===== config.mk =====
export PLATFORM = asap7
export DESIGN_NAME = alu_dispatch
export DESIGN_NICKNAME = d
export VERILOG_FILES = /design/src/rtl/alu_dispatch.sv
export SDC_FILE = /design/constraint.sdc
export NUM_CORES = 1
export LEC_CHECK = 0
export ABC_CLOCK_PERIOD_IN_PS = 1030
export BUFFER_PORTS_ARGS = -buffer_cell BUFx2_ASAP7_75t_R
export CAP_MARGIN = 10
export CELL_PAD_IN_SITES_DETAIL_PLACEMENT = 0
export CELL_PAD_IN_SITES_GLOBAL_PLACEMENT = 1
export CORE_ASPECT_RATIO = 0.8
export CORE_UTILIZATION = 47
export CORNER = WC
export CTS_CLUSTER_SIZE = 25
export DETAILED_ROUTE_END_ITERATION = 12
export GPL_TIMING_DRIVEN = 0
export MAX_ROUTING_LAYER = M5
export PLACE_DENSITY_LB_ADDON = 0.1
export SKIP_LAST_GASP = 1
export SYNTH_ARGS = -nofsm -noshare
export SYNTH_HDL_FRONTEND = slang
export SYNTH_SLANG_ARGS = --single-unit
export TNS_END_PERCENT = 20

===== constraint.sdc =====
# times in ps, capacitances in fF
create_clock -name clk -period 1030 [get_ports clk]
set_input_delay 154.5 -clock clk [delete_from_list [all_inputs] [get_ports clk]]
set_output_delay 154.5 -clock clk [all_outputs]
set_load 0.5 [all_outputs]

===== src/rtl/alu_dispatch.sv =====
// Instruction dispatcher for an external 8-bit ALU: latches an instruction,
// drives the ALU operands for one cycle, then writes the result back.
module alu_dispatch #(
    parameter bit R0_ZERO = 1'b1
) (
    input  logic       clk,
    input  logic       reset,
    input  logic       instr_valid,
    output logic       instr_ready,
    input  logic [3:0] instr_op,
    input  logic [2:0] instr_rd,
    input  logic [2:0] instr_rs,
    input  logic [2:0] instr_rt,
    input  logic       instr_imm_en,
    input  logic [7:0] instr_imm,
    output logic [7:0] alu_a,
    output logic [7:0] alu_b,
    output logic [3:0] alu_cont,
    input  logic [7:0] alu_out,
    input  logic       alu_zero,
    output logic       wb_valid,
    output logic [2:0] wb_rd,
    output logic [7:0] wb_data,
    output logic       zero_q,
    output logic       illegal_op
);

    // state | meaning
    // IDLE  | waiting for an instruction
    // EXEC  | operands on the ALU, result captured at end of cycle
    // WB    | result written to rf; a new instruction may be accepted
    typedef enum logic [1:0] {
        S_IDLE = 2'd0,
        S_EXEC = 2'd1,
        S_WB   = 2'd2
    } state_t;

    state_t      state_q, state_d;
    logic [3:0]  op_q;
    logic [2:0]  rd_q, rs_q, rt_q;
    logic        imm_en_q;
    logic [7:0]  imm_q;
    logic [7:0]  result_q;
    logic        zf_q;
    logic [7:0]  rf_q [8];
    logic        accept;
    logic        op_legal;
    logic [7:0]  rs_val, rt_val;
    logic        rf_we;

    assign instr_ready = ((state_q == S_IDLE) || (state_q == S_WB)) && !reset;
    assign accept      = instr_valid && instr_ready;

    always_ff @(posedge clk or posedge reset) begin
        if (reset) begin
            state_q <= S_IDLE;
        end else begin
            state_q <= state_d;
        end
    end

    always_comb begin
        state_d = state_q;
        case (state_q)
            S_IDLE:  if (accept) state_d = S_EXEC;
            S_EXEC:  state_d = S_WB;
            S_WB:    state_d = accept ? S_EXEC : S_IDLE;
            default: state_d = S_IDLE;
        endcase
    end

    always_comb begin
        case (op_q)
            4'h0, 4'h1, 4'h2, 4'h5, 4'h6, 4'h7: op_legal = 1'b1;
            default:                            op_legal = 1'b0;
        endcase
    end

    // Reads see the value written at the edge that entered EXEC, so a
    // consumer accepted in a producer's WB needs no forwarding.
    always_comb begin
        rs_val = rf_q[rs_q];
        rt_val = rf_q[rt_q];
        if (R0_ZERO && (rs_q == 3'd0)) rs_val = 8'h00;
        if (R0_ZERO && (rt_q == 3'd0)) rt_val = 8'h00;
    end

    assign rf_we = (state_q == S_WB) && op_legal && !(R0_ZERO && (rd_q == 3'd0));

    always_ff @(posedge clk or posedge reset) begin
        if (reset) begin
            op_q     <= 4'h0;
            rd_q     <= 3'd0;
            rs_q     <= 3'd0;
            rt_q     <= 3'd0;
            imm_en_q <= 1'b0;
            imm_q    <= 8'h00;
        end else if (accept) begin
            op_q     <= instr_op;
            rd_q     <= instr_rd;
            rs_q     <= instr_rs;
            rt_q     <= instr_rt;
            imm_en_q <= instr_imm_en;
            imm_q    <= instr_imm;
        end
    end

    always_ff @(posedge clk or posedge reset) begin
        if (reset) begin
            result_q <= 8'h00;
            zf_q     <= 1'b0;
            zero_q   <= 1'b0;
            for (int i = 0; i < 8; i++) begin
                rf_q[i] <= 8'h00;
            end
        end else begin
            if (state_q == S_EXEC) begin
                result_q <= alu_out;
                zf_q     <= alu_zero;
            end
            if ((state_q == S_WB) && op_legal) begin
                zero_q <= zf_q;
            end
            if (rf_we) begin
                rf_q[rd_q] <= result_q;
            end
        end
    end

    always_comb begin
        alu_a      = 8'h00;
        alu_b      = 8'h00;
        alu_cont   = 4'h0;
        wb_valid   = 1'b0;
        wb_rd      = 3'd0;
        wb_data    = 8'h00;
        illegal_op = 1'b0;
        case (state_q)
            S_EXEC: begin
                alu_a    = rs_val;
                alu_b    = imm_en_q ? imm_q : rt_val;
                alu_cont = op_legal ? op_q : 4'h0;
            end
            S_WB: begin
                if (op_legal) begin
                    wb_valid = 1'b1;
                    wb_rd    = rd_q;
                    wb_data  = result_q;
                end else begin
                    illegal_op = 1'b1;
                end
            end
            default: ;
        endcase
    end

endmodule


===== asap7_excerpts/config.mk =====
# Excerpt of asap7/config.mk
# The design's config.mk overrides what is set with ?=.
export DONT_USE_CELLS          = *x1p*_ASAP7* *xp*_ASAP7*
export DONT_USE_CELLS          += SDF* ICG*
export IO_PLACER_H             ?= M4
export IO_PLACER_V             ?= M5
export PLACE_DENSITY ?= 0.60
export MIN_ROUTING_LAYER       ?= M2
export MIN_CLK_ROUTING_LAYER   ?= M4
export MAX_ROUTING_LAYER       ?= M7

===== asap7_excerpts/tech.lef =====
# Excerpt of asap7/lef/asap7_tech_1x_201209.lef
LAYER M2
  TYPE ROUTING ;
  DIRECTION HORIZONTAL ;
  WIDTH 0.018 ;
  PITCH 0.045 0.036 ;
END M2
LAYER M3
  TYPE ROUTING ;
  DIRECTION VERTICAL ;
  PITCH 0.036 ;
  WIDTH 0.018 ;
END M3
LAYER M4
  TYPE ROUTING ;
  DIRECTION HORIZONTAL ;
  PITCH 0.048 ;
  WIDTH 0.024 ;
END M4
LAYER M5
  TYPE ROUTING ;
  DIRECTION VERTICAL ;
  PITCH 0.048 ;
  WIDTH 0.024 ;
END M5
LAYER M6
  TYPE ROUTING ;
  DIRECTION HORIZONTAL ;
  PITCH 0.064 ;
  WIDTH 0.032 ;
END M6
LAYER M7
  TYPE ROUTING ;
  DIRECTION VERTICAL ;
  PITCH 0.064 ;
  WIDTH 0.032 ;
  TYPE ROUTING ;
  DIRECTION VERTICAL ;
END M7
# Excerpt of asap7/lef/asap7sc7p5t_28_R_1x_220121a.lef
SITE asap7sc7p5t
  CLASS CORE ;
  SIZE 0.054 BY 0.270 ;
END asap7sc7p5t

===== asap7_excerpts/setRC.tcl =====
# Excerpt of asap7/setRC.tcl
# Resistance in kohm and capacitance in fF, per um of wire. Final timing uses extracted values instead.
set_layer_rc -layer M2 -resistance 4.62311E-02 -capacitance 1.84542E-01
set_layer_rc -layer M3 -resistance 3.63251E-02 -capacitance 1.53955E-01
set_layer_rc -layer M4 -resistance 2.03083E-02 -capacitance 1.89434E-01
set_layer_rc -layer M5 -resistance 1.93005E-02 -capacitance 1.71593E-01
set_layer_rc -layer M6 -resistance 1.18619E-02 -capacitance 1.76146E-01
set_layer_rc -layer M7 -resistance 1.25311E-02 -capacitance 1.47030E-01
set_wire_rc -signal -resistance 3.23151E-02 -capacitance 1.73323E-01
set_wire_rc -clock -resistance 5.13971E-02 -capacitance 1.44549E-01

===== asap7_excerpts/cells.lib =====
/* Excerpt of the cell library that the flow read, with its values unchanged. Cells: for some kinds
   of gate, the type with the most total area after synthesis of the first run. It also covers part
   of the worst setup path after layout of the first run. Delay tables are given for some arcs of
   that path. Further tables are examples, with their first few index points only. All files have
   the units and conditions of the first. Everything else is left out. */
/* asap7/lib/NLDM/asap7sc7p5t_AO_RVT_SS_nldm_211120.lib.gz */
library (asap7sc7p5t_AO_RVT_SS_nldm_211120) {
  delay_model : table_lookup;
  capacitive_load_unit (1,ff);
  leakage_power_unit : "1pW";
  time_unit : "1ps";
  voltage_unit : "1V";
  nom_temperature : 100;
  nom_voltage : 0.63;
  operating_conditions (PVT_0P63V_100C) {
    process : 1;
    temperature : 100;
    voltage : 0.63;
  }
  cell (AOI21x1_ASAP7_75t_R) {
    area : 0.11664;
    leakage_power () {
      value : 1808.77;
    }
    pin (Y) {
      direction : output;
      function : "(!A1 * !B) + (!A2 * !B)";
      max_capacitance : 23.04;
    }
    pin (A1) {
      direction : input;
      capacitance : 1.02945;
    }
    pin (A2) {
      direction : input;
      capacitance : 0.885352;
    }
    pin (B) {
      direction : input;
      capacitance : 1.06635;
    }
  }
}
/* asap7/lib/NLDM/asap7sc7p5t_INVBUF_RVT_SS_nldm_220122.lib.gz */
library (asap7sc7p5t_INVBUF_RVT_SS_nldm_211120) {
  lu_table_template (delay_template_7x7_x1) {
    variable_1 : input_net_transition;
    variable_2 : total_output_net_capacitance;
  }
  cell (BUFx3_ASAP7_75t_R) {
    area : 0.08748;
    pin (Y) {
      direction : output;
      function : "A";
      max_capacitance : 92.16;
      timing () {
        related_pin : "A";
        timing_sense : positive_unate;
        timing_type : combinational;
        cell_fall (delay_template_7x7_x1) {
          index_1 ("5, 10, 20, 40, 80, 160, 320");
          index_2 ("1.44, 2.88, 5.76, 11.52, 23.04, 46.08, 92.16");
          values ( \
            "24.8193, 28.1881, 33.8516, 43.8214, 62.7618, 100.097, 174.548", \
            "26.432, 29.8185, 35.4588, 45.4512, 64.3912, 101.754, 176.216", \
            "30.0864, 33.4763, 39.1304, 49.1311, 68.0859, 105.434, 179.877", \
            "37.0392, 40.4033, 46.0787, 56.0753, 74.8951, 112.239, 186.67", \
            "47.6339, 51.3206, 57.2445, 67.4644, 86.3942, 123.388, 197.774", \
            "61.529, 65.5229, 72.0153, 82.5057, 101.724, 138.992, 212.794", \
            "79.2514, 83.8899, 91.0093, 102.165, 121.673, 158.937, 233.361" \
          );
        }
      }
    }
    pin (A) {
      direction : input;
      capacitance : 0.587707;
    }
  }
}
/* asap7/lib/NLDM/asap7sc7p5t_OA_RVT_SS_nldm_211120.lib.gz */
library (asap7sc7p5t_OA_RVT_SS_nldm_211120) {
  cell (OA21x2_ASAP7_75t_R) {
    area : 0.10206;
    leakage_power () {
      value : 2495.68;
    }
    pin (Y) {
      direction : output;
      function : "(A1 * B) + (A2 * B)";
      max_capacitance : 92.16;
    }
    pin (A1) {
      direction : input;
      capacitance : 0.513005;
    }
    pin (A2) {
      direction : input;
      capacitance : 0.542924;
    }
    pin (B) {
      direction : input;
      capacitance : 0.531608;
    }
  }
}
/* asap7/lib/NLDM/asap7sc7p5t_SEQ_RVT_SS_nldm_220123.lib */
library (asap7sc7p5t_SEQ_RVT_SS_nldm_220123) {
  lu_table_template (delay_template_7x7) {
    variable_1 : input_net_transition;
    variable_2 : total_output_net_capacitance;
  }
  power_lut_template (passive_power_template_7x1) {
    variable_1 : input_transition_time;
  }
  cell (DFFASRHQNx1_ASAP7_75t_R) {
    area : 0.37908;
    leakage_power () {
      value : 4004.39;
    }
    pin (QN) {
      direction : output;
      function : "IQN";
      max_capacitance : 46.08;
      timing () {
        related_pin : "CLK";
        timing_sense : non_unate;
        timing_type : rising_edge;
        cell_fall (delay_template_7x7) {
          index_1 ("5, 10, 20, 40, 80, 160, 320");
          index_2 ("0.72, 1.44, 2.88, 5.76, 11.52, 23.04, 46.08");
          values ( \
            "80.3453, 89.6984, 103.894, 124.444, 157.11, 215.258, 327.35", \
            "82.1774, 91.5516, 105.75, 126.286, 158.988, 217.08, 329.112", \
            "85.879, 95.2297, 109.433, 129.978, 162.66, 220.817, 332.963", \
            "92.7843, 102.134, 116.347, 136.878, 169.595, 227.733, 339.94", \
            "103.8, 113.186, 127.4, 147.952, 180.674, 238.76, 350.848", \
            "119.48, 128.851, 143.06, 163.615, 196.357, 254.443, 366.515", \
            "141.763, 151.05, 165.217, 185.76, 218.484, 276.574, 388.898" \
          );
        }
      }
    }
    pin (CLK) {
      direction : input;
      capacitance : 0.433982;
      internal_power () {
        when : "(!D * !RESETN * !SETN * !QN)";
        rise_power (passive_power_template_7x1) {
          index_1 ("5, 10, 20");
          values ( \
            "0.212268, 0.210696, 0.208206" \
          );
        }
      }
    }
    pin (D) {
      direction : input;
      capacitance : 0.527811;
    }
    pin (RESETN) {
      direction : input;
      capacitance : 0.704025;
    }
    pin (SETN) {
      direction : input;
      capacitance : 1.02641;
    }
    ff (IQN,IQNN) {
      clear : "!SETN";
      clocked_on : "CLK";
      next_state : "!D";
      preset : "!RESETN";
    }
  }
}
/* asap7/lib/NLDM/asap7sc7p5t_SIMPLE_RVT_SS_nldm_211120.lib.gz */
library (asap7sc7p5t_SIMPLE_RVT_SS_nldm_211120) {
  cell (AND2x2_ASAP7_75t_R) {
    area : 0.08748;
    leakage_power () {
      value : 2258.46;
    }
    pin (Y) {
      direction : output;
      function : "(A * B)";
      max_capacitance : 92.16;
    }
    pin (A) {
      direction : input;
      capacitance : 0.447496;
    }
    pin (B) {
      direction : input;
      capacitance : 0.490388;
    }
  }
  cell (NAND2x1_ASAP7_75t_R) {
    area : 0.08748;
    leakage_power () {
      value : 1019.9;
    }
    pin (Y) {
      direction : output;
      function : "(!A) + (!B)";
      max_capacitance : 46.08;
    }
    pin (A) {
      direction : input;
      capacitance : 0.924899;
    }
    pin (B) {
      direction : input;
      capacitance : 0.924444;
    }
  }
}

Cells and area after synthesis of the first run, for the excerpt's cell types
Instances and area: DFFASRHQNx1 (count 90, area of all instances 34.117 um^2); AOI21x1 (count 57, area of all instances 6.648 um^2); OA21x2 (count 53, area of all instances 5.409 um^2); NAND2x1 (count 57, area of all instances 4.986 um^2); AND2x2 (count 51, area of all instances 4.461 um^2); BUFx3 (count 5, area of all instances 0.437 um^2); types not in the excerpt (19) (count 263, area of all instances 22.628 um^2); all cells (count 576, area of all instances 78.688 um^2).

Cell delays on the worst setup path of the routed design of the first run
Extracted parasitics: loads include the wires, and delays are computed at the effective capacitance, not at the whole load.

Path type: register to output. Clock arrival at the launching flip-flop: 96.8 ps.

Arcs: DFFASRHQNx1 (arc CLK->QN, transitions rise->fall, input wire delay 0.0 ps, slew at the input 42.2 ps, load 2.58 fF, arc delay 113.8 ps); BUFx3 (arc A->Y, transitions fall->fall, input wire delay 0.4 ps, slew at the input 57.7 ps, load 9.88 fF, arc delay 57.6 ps); INVx1 (arc A->Y, transitions fall->rise, input wire delay 0.6 ps, slew at the input 43.1 ps, load 7.64 fF, arc delay 67.5 ps); NAND2x1 (arc B->Y, transitions rise->fall, input wire delay 1.1 ps, slew at the input 119.5 ps, load 5.04 fF, arc delay 60.7 ps); OA21x2 (arc A2->Y, transitions fall->fall, input wire delay 1.1 ps, slew at the input 77.6 ps, load 1.44 fF, arc delay 56.2 ps); OAI21x1 (arc B->Y, transitions fall->rise, input wire delay 0.1 ps, slew at the input 19.6 ps, load 0.91 fF, arc delay 13.7 ps); AND3x1 (arc C->Y, transitions rise->rise, input wire delay 0.1 ps, slew at the input 37.5 ps, load 1.15 fF, arc delay 44.2 ps); BUFx2 (arc A->Y, transitions rise->rise, input wire delay 0.2 ps, slew at the input 27.5 ps, load 0.74 fF, arc delay 29.9 ps).

Arrival: 544.0 ps. Data required time: 875.5 ps. Path slack: 331.5 ps.

==> results by group, run 1 <==
Timing
  – Slew headroom: 51.2%
  – Final setup vio count: 0
  – Final Hold Violating Endpoints: 0
  – RSZ-0062 raised after global routing: no
  – Max-slew violation count: 0
  – Clock Skews: 6.83 ps
  – Fin crit period: 698 ps
  – Worst-margin pin slew: approximately 160 ps
  – Final period util: between 60% and 70%
  – Fmax: between 1000 and 1500 MHz
  – Setup tns final: 0 ps

Floorplan
  – Initial core utilization: 48.1%
  – Die Height: 13.6 um
  – Io pins: between 60 and 70
  – Die Wd: 16.5 um
  – Die area: 223 um2
  – Core Region: 164 um2
  – Cell row count: 42

Critical path
  – Critical Path RT: 876 ps
  – CP arrival: 544 ps
  – Startpoint Class: flip-flop
  – Crit-path max FO: 10
  – Crit. End Element: primary output
  – Setup CP Type: reg -> out

Drt
  – Post-DRT Antenna Nets: 0
  – DR iter-0 viols: 98
  – WL/cell: ~2.3 um
  – Detailed Routing Iterations Pass 1: 4
  – Vias per cell: roughly 7.3
  – DRT Wirelength: ~2000 um
  – Vias: 6092
  – DR DRC count: 0

Yosys
  – Yosys warns: 1
  – Post-Syn Area: 78.7 um2
  – Library cells used by synthesis: 25
  – Syn avg cell area: ~0.14 um2
  – Cell count after synthesis: 576
  – Register area share after synthesis: 43.4%
  – FF+latch count, synth: 90

Placed design
  – Placer Congestion: 0.648
  – Dpl cells: slightly above 800
  – Port bufs: 67
  – DP Area: roughly 90 um2
  – HPWL after DPL: 1490 um

Global route
  – GRT Total Usage: about 14%
  – First-pass GRT wire length: roughly 3000 um
  – Pin count of the biggest net entering global routing: 35
  – Gr ovfl total: 0
  – Vias in the first global route: 5529

Cells and area
  – Most frequent cells in the layout: BUFx2, DFFASRHQNx1, TIEHIx1
  – ANT cells: 0
  – Share of layout cells above drive strength 1: 37.7%
  – Non-filler instance count after layout: 834
  – Layout Nets: 779
  – Finished Cell Area: roughly 93 um2
  – Commonest non-fill, non-tap cell in the layout: BUFx2
  – Syn-to-layout area delta: 17.9%
  – Fillcell total: 944

Power and ir drop
  – Leak pwr: 906 nW
  – VDD IR max: 1.26 mV
  – Total power: slightly above 300 uW
  – Power Density: roughly 3400 nW/um2

Clock tree
  – Clk slew on worst S/H paths: 42 ps
  – CTS tree: built
  – CTS buffer count: 9
  – Setup Buffers After CTS: 0
  – CTS root buf: BUFx4
  – CTS sink count: 90
  – Max H-tree Level: 3
  – Post-CTS Resized: 0
  – Hold Buf Count CTS: 0
  – Worst skew pair latency: 97 ps
  – CTS max path bufs: 2

Worst hold path
  – Min-Delay Path Class: in -> async

Flow run
  – Maxcap violations: 0

Run status
  – Status: completed
## worst max-delay path: stages, from the launching register on
cell         delay (ps)
DFFASRHQNx1         114
BUFx3                58
INVx1                68
NAND2x1              61
OA21x2               56
OAI21x1              14
AND3x1               44
BUFx2                30
## metrics by stage
step           util (%)  hold slack, ps  setup slack (ps)
2_1_floorplan         -            83.1               106
3_3_place_gp       55.0            87.1              -107
3_5_place_dp       55.4            87.7               444
4_1_cts            56.8            77.3               331
5_1_grt            56.8            76.5               310
6_report           56.8            78.3               332
## final timing paths
path / start / endpoint / slack [ps] / cells after the start
worst max-delay path: rs_q[0] / alu_a[0] / 332 / 7
worst min-delay path: reset / result_q[5] / 78 / 2
worst max register to register: rd_q[2] / rf_q[52] / 570 / 5
worst min register to register: rf_q[25] / rf_q[25] / 86 / 1
max in group asynchronous: reset / imm_q[0] / 837 / 3
min in group clk: instr_rs[0] / rs_q[0] / 84 / 2
## cell type report
type	instances	area (um2)	share of cell area, %
clock buffers	13	1.68	1.81
multi-input cells	394	38.9	41.9
plain buffers	52	3.86	4.16
flip-flops and latches	90	34.1	36.8
clock inverters	3	0.525	0.566
inverters	38	1.78	1.92
repair buffers	69	5.53	5.95
well taps	84	2.45	2.64
tie cells	91	3.98	4.29
## synth_stat cells (all sizes together)
cell type   n  share of area [%]
BUF        52                4.9
AND4        2               0.28
OA21       53                6.9
TIEHI       1              0.056
OR4         4               0.52
AND2       51                5.7
AOI21      57                8.4
AO32        8                1.2
OA211      34                5.0
DFFASRHQN  90                 43
AO21       29                3.2
OAI21      14                2.1
INV        38                2.2
NOR2       23                2.7
TIELO       1              0.056
AND3       37                4.1
OR5         4               0.61
NAND2      57                6.3
OR3        21                2.3
## state kept, by name, summed over array words and instances, names as in the netlist
name      count
rf_q         56
imm_q         8
result_q      8
op_q          4
rd_q          3
rs_q          3
rt_q          3
state_q       2
imm_en_q      1
zero_q        1
zf_q          1
## cell families after synthesis
group,Yosys count,share of synthesized area [%]
and+or+nand+nor,199,22.6
DFF,90,43.4
buffers and inverters,90,7.12
other,2,0.111
AOI/OAI and AO/OA,195,26.8
## routing by layer
layer	up-vias	global-route usage (%)	wire length [um]
M1	2213	-	-
M2	3408	27.4	780
M3	410	21.1	931
M4	61	2.39	188
M5	0	2.49	57
M6	0	-	0
M7	-	-	0
## where the power goes
| part | switching, mW | leakage [nW] | internal, mW |
|---|---|---|---|
| Clock | 0.0284 | 35.4 | 0.0253 |
| Combinational | 0.0622 | 662 | 0.0648 |
| Sequential | 0.0219 | 209 | 0.107 |
| Total | 0.112 | 906 | 0.198 |
(Power assumes the default switching activity.)
==> run 2, diff against run 1 <==
ABC_AREA = 1   (was unset)
ABC_CLOCK_PERIOD_IN_PS = 620   (was 1030)
CORE_UTILIZATION = 43   (was 47)
clock period = 620 ps   (was 1030 ps; I/O delays follow)
==> results by group, run 2 <==
Clock tree
  – CTS sink count: 90
  – Max H-tree Level: 3
  – CTS buffer count: 9
  – CTS tree: built
  – CTS root buf: BUFx4
  – Worst skew pair latency: roughly 100 ps
  – Clk slew on worst S/H paths: 42 ps
  – CTS max path bufs: 2

Drt
  – Detailed Routing Iterations Pass 1: 4
  – DR DRC count: 0
  – DR iter-0 viols: 66
  – Vias: 6405
  – Post-DRT Antenna Nets: 0
  – Vias per cell: ~7
  – DRT Wirelength: 2140 um
  – WL/cell: about 2.4 um

Global route
  – Pin count of the biggest net entering global routing: 39
  – M4 Use GR: around 2.7%
  – GRT Total Usage: 13.3%
  – Vias in the first global route: 5770
  – Gr ovfl total: 0
  – M3 GRT Util: 19.8%
  – GRT M2 Usage: 25.3%
  – First-pass GRT wire length: 3270 um
  – GRT busiest layer: M2

Worst hold path
  – WHS Path Cells: 2
  – Hold wc startpoint: instr_imm_en
  – Min-Delay Path Class: in -> reg
  – Hold path endpoint: imm_en_q

Floorplan
  – Die Height: 14.6 um
  – Die area: 257 um2
  – Io pins: 69
  – Die Wd: 17.7 um
  – Initial core utilization: 43.5%
  – Cell row count: between 40 and 50
  – Core Region: ~190 um2

Yosys
  – Commonest cells post-synth: OAI21x1, DFFASRHQNx1, INVx1
  – Syn avg cell area: between 0.1 and 0.15 um2
  – Library cells used by synthesis: 22
  – Cell taking the most area after synthesis: DFFASRHQNx1
  – Yosys warns: 1
  – Cell count after synthesis: 634
  – Async SR Flop Fraction: 100%
  – Synth top area cells: DFFASRHQNx1, OAI21x1, AO21x1, NOR2x1, OA21x2
  – Count leader, synth: OAI21x1
  – FF+latch count, synth: 90
  – Commonest register cell after synthesis: DFFASRHQNx1
  – Post-Syn Area: 84.7 um2
  – Post-synth top area share: slightly above 40%
  – Register area share after synthesis: 40.3%

Critical path
  – Critical Path RT: 527 ps
  – Setup CP Type: reg -> out
  – Critical Path Most Common Cell: BUFx2
  – CP cell instances: BUFx2 -> BUFx2 -> OA21x2 -> OA21x2 -> OAI21x1 -> AOI21x1 -> BUFx2
  – R2R Path End: rf_q[14]
  – Slowest stage delay, CP: 114 ps
  – Worst Setup SP: rt_q[0]
  – Crit. End Element: primary output
  – Worst path slowest cell: DFFASRHQNx1
  – Crit-path max FO: 10
  – R2R setup slack: 163 ps
  – Startpoint Class: flip-flop
  – CP arrival: 504 ps
  – R2R Path Start: op_q[2]
  – R2R depth: 7

Timing
  – Fmax: roughly 1700 MHz
  – Slew headroom: between 50% and 60%
  – Fin crit period: 597 ps
  – Setup WS post-layout: 23.0 ps
  – Max-slew violation count: 0
  – Final Hold Violating Endpoints: 0
  – Setup tns final: 0 ps
  – Final period util: 96.3%
  – RSZ-0062 raised after global routing: yes
  – Worst-margin pin slew: 157 ps
  – Final setup vio count: 0
  – Clock Skews: approximately 6.9 ps

Run status
  – Status: completed

Placed design
  – HPWL after DPL: 1630 um
  – Dpl cells: 884
  – Port bufs: 67
  – Post-place setup slack: around 120 ps
  – Placer Congestion: 0.662

Cells and area
  – Largest registers: rf_q: 56 flops, imm_q: 8 flops, result_q: 8 flops
  – Syn-to-layout area delta: 16.6%
  – Share of layout cells above drive strength 1: 25.6%
  – Layout Utilization: 50.7%
  – Non-filler instance count after layout: 902
  – Largest register FFs: 56
  – Fillcell total: 1090
  – Commonest non-fill, non-tap cell in the layout: OAI21x1
  – Most frequent cells in the layout: OAI21x1, BUFx2, DFFASRHQNx1, TIEHIx1, INVx1
  – Top reg by flops: rf_q
  – ANT cells: 0
  – Layout Nets: 840

Power and ir drop
  – Total power: 425 uW
  – Power Density: between 4000 and 5000 nW/um2
  – Leak pwr: 988 nW
  – VDD IR max: 1.44 mV

Flow run
  – Maxcap violations: 0
run 2: changes by cell type after synthesis, sizes merged, moves of 21 or more:
cell / before / now
AND2: 51 / 11
AO21: 29 / 79
NOR2: 23 / 61
OAI21: 14 / 146
AOI21: 57 / 9
OR3: 21 / 0
INV: 38 / 88
OA211: 34 / 0
NAND2: 57 / 12
run 2: area by class of cell:
cell class | instances | area, um2 | share of cell area, %
Buffer | 48 | 4.21 | 4.27
Clock buffer | 11 | 1.20 | 1.21
Clock inverter | 4 | 0.321 | 0.325
Inverter | 88 | 3.94 | 3.99
Multi-Input combinational cell | 406 | 42.5 | 43.1
Sequential cell | 90 | 34.1 | 34.6
Tap cell | 92 | 2.68 | 2.72
Tie cell | 91 | 3.98 | 4.03
Timing Repair Buffer | 72 | 5.76 | 5.83
run 2: power by group:
part / leakage, nW / switching, mW / internal, mW
sequential: 185 / 0.0166 / 0.136
combinational: 778 / 0.118 / 0.0776
clock: 25.0 / 0.0460 / 0.0294
total: 988 / 0.181 / 0.243
run 2: repair_timing:
item	CTS	global route
hold buffers	0	1
setup endpoints to repair	0	10
endpoints found under the hold margin	0	6
gates resized for setup	0	2
setup buffers	0	2
run 2: cell families (layout without fill, tap and decap cells):
kind of cell	after synthesis	count (layout)	share of synthesized area [%]
AND/OR/NAND/NOR	124	124	14.7
buffers and inverters	136	223	9.56
other	2	91	0.103
flip-flops	90	90	40.3
AO/OA/AOI/OAI	282	282	35.3
run 2: worst max-delay path, delay by kind of cell (launching register included):
kind,cells,cell delay (ps)
AOI/OAI and AO/OA,4,122
buffers and inverters,3,167
DFF,1,114
run 2: worst max-delay path by stage:
stage                to  depth (start not counted)
2_1_floorplan   rs_q[1]                          6
3_3_place_gp    rt_q[2]                          6
3_5_place_dp   wb_rd[0]                          7
4_1_cts        wb_rd[0]                          7
5_1_grt        alu_b[5]                          7
6_report       alu_b[6]                          7
run 2: metrics by stage:
stage               cell area (um2)  hold WS, ps
finish                         98.7         18.6
global route                   98.7         12.2
CTS                            98.3         1.67
detailed placement             96.8          101
global placement               96.1         99.2
floorplan                      88.6         96.9
run 2: layer usage:
layer | vias to the layer above | wire (um)
M1 | 2333 | -
M2 | 3670 | 907
M3 | 342 | 1010
M4 | 60 | 169
M5 | 0 | 51
M6 | 0 | 0
M7 | - | 0
==> run 3, diff against run 2 <==
--- a/constraint.sdc
+++ b/constraint.sdc
@@ -4,2 +4,2 @@
 set_output_delay 93 -clock clk [all_outputs]
-set_load 0.5 [all_outputs]
+set_load 1 [all_outputs]
==> results by group, run 3 (same netlist as run 2, synthesis figures left out) <==
Worst hold path
  – Min-Delay Path Class: in -> reg
  – Hold wc startpoint: instr_imm[7]

Global route
  – Vias in the first global route: 5770
  – First-pass GRT wire length: about 3300 um
  – Pin count of the biggest net entering global routing: 39
  – GRT Total Usage: between 10% and 20%
  – Gr ovfl total: 0

Floorplan
  – Io pins: 69
  – Core Region: roughly 190 um2
  – Die Wd: 17.7 um
  – Cell row count: 46
  – Die area: 257 um2
  – Initial core utilization: 43.5%
  – Die Height: about 15 um

Clock tree
  – Max H-tree Level: 3
  – CTS root buf: BUFx4
  – CTS sink count: 90
  – CTS buffer count: 9
  – CTS tree: built
  – CTS max path bufs: 2
  – Clk slew on worst S/H paths: ~42 ps
  – Worst skew pair latency: around 98 ps

Critical path
  – R2R Path Start: op_q[2]
  – Setup CP Type: reg -> out
  – CP arrival: a little over 500 ps
  – Worst path slowest cell: DFFASRHQNx1
  – Slowest stage delay, CP: 123 ps
  – Critical Path RT: roughly 530 ps
  – Crit-path max FO: 10
  – Critical Path Most Common Cell: BUFx2
  – Startpoint Class: flip-flop
  – CP cell instances: BUFx2 -> BUFx2 -> OAI21x1 -> AND3x1 -> NOR2x1 -> BUFx2
  – Worst Setup SP: rs_q[0]
  – Crit. End Element: primary output

Power and ir drop
  – Power Density: 4320 nW/um2
  – VDD IR max: 1.45 mV
  – Leak pwr: 988 nW

Cells and area
  – Non-filler instance count after layout: 901
  – Commonest non-fill, non-tap cell in the layout: OAI21x1
  – Most frequent cells in the layout: OAI21x1, BUFx2, DFFASRHQNx1, TIEHIx1, INVx1
  – Largest register FFs: 56
  – Finished Cell Area: 98.7 um2
  – ANT cells: 0
  – Fillcell total: approximately 1100
  – Syn-to-layout area delta: 16.6%
  – Layout Nets: approximately 840
  – Top reg by flops: rf_q
  – Share of layout cells above drive strength 1: 25.5%
  – Largest registers: rf_q: 56 flops, imm_q: 8 flops, result_q: 8 flops

Placed design
  – Port bufs: 67
  – Dpl cells: 884
  – HPWL after DPL: 1630 um
  – DP Area: 96.8 um2
  – Placer Congestion: 0.662

Drt
  – Vias per cell: approximately 7
  – Wire length on M4: 174 um
  – WL M2: 899 um
  – WL/cell: 2.37 um
  – DR iter-0 viols: between 80 and 90
  – Detailed Routing Iterations Pass 1: 3
  – DRT Wirelength: 2140 um
  – Post-DRT Antenna Nets: 0
  – DR WL M3: 1010 um
  – Vias: 6417
  – DR DRC count: 0

Timing
  – Clock Skews: ~7.0 ps
  – Slew headroom: about 51%
  – Fmax: 1670 MHz
  – Max-slew violation count: 0
  – Worst-margin pin slew: 156 ps
  – Fin crit period: roughly 600 ps
  – Final setup vio count: 0
  – RSZ-0062 raised after global routing: yes
  – Final period util: 96.7%
  – Final Hold Violating Endpoints: 0

Run status
  – Status: completed

Flow run
  – Maxcap violations: 0
## run 3: cell count changes in the layout (fill, tap and decap cells not counted), sizes merged
cell and delta:
BUF -1
## run 3: layer usage
metal  up-vias  GRT usage (%)  part of all wire (%)
M7           -              -                     0
M6           0              -                     0
M5           0           2.31                   2.3
M4          58           2.69                   8.1
M3         359           19.8                    47
M2        3669           25.3                    42
M1        2331              -                     -
## run 3: metrics by stage
stage / utilization (%) / setup slack (ps) / power, mW / setup TNS [ps] / hold WS, ps
3_5_place_dp: 49.8 / 122 / 0.352 / 0 / 101
2_1_floorplan: - / 55.0 / 0.318 / 0 / 96.9
5_1_grt: 50.7 / -2.74 / 0.443 / -4.50 / 12.2
3_3_place_gp: 49.4 / -63.9 / 0.350 / -1408 / 99.2
4_1_cts: 50.6 / 4.84 / 0.426 / 0 / 1.67
6_report: 50.7 / 20.4 / 0.426 / 0 / 18.3
## run 3: worst max-delay path, delay by kind of cell, from the launching register on
kind,cells,cell delay [ps]
buf+inv,3,170
flops,1,123
simple gates,2,75
compound gates,1,35
## run 3: layout make-up
| type | instances | area (um2) | share of cell area (%) |
|---|---|---|---|
| plain buffers | 48 | 4.21 | 4.27 |
| clock buffers | 11 | 1.20 | 1.21 |
| clock inverters | 4 | 0.321 | 0.325 |
| inverters | 88 | 3.94 | 3.99 |
| multi-input cells | 406 | 42.5 | 43.1 |
| flip-flops and latches | 90 | 34.1 | 34.6 |
| well taps | 92 | 2.68 | 2.72 |
| tie cells | 91 | 3.98 | 4.03 |
| repair buffers | 71 | 5.74 | 5.82 |
## run 3: what timing repair did
item,4_1_cts,5_1_grt
endpoints found under the hold margin,0,6
endpoints found under the setup margin,0,11
setup buffers,0,1
hold buffers,0,1
resized for setup,0,2
## run 3: path summary, 6_finish.rpt
path	to	slack, ps	depth (start not counted)
setup / recovery	alu_a[1]	20	6
hold / removal	imm_q[7]	18	2
setup reg to reg	rf_q[14]	163	7
hold reg to reg	rf_q[25]	100	3
max in group asynchronous	rf_q[45]	487	4
min in group asynchronous	op_q[2]	31	3
## run 3: power breakdown
part	internal (mW)	switching, mW
logic	0.0777	0.119
clock network	0.0293	0.0461
registers	0.136	0.0167
total	0.243	0.182
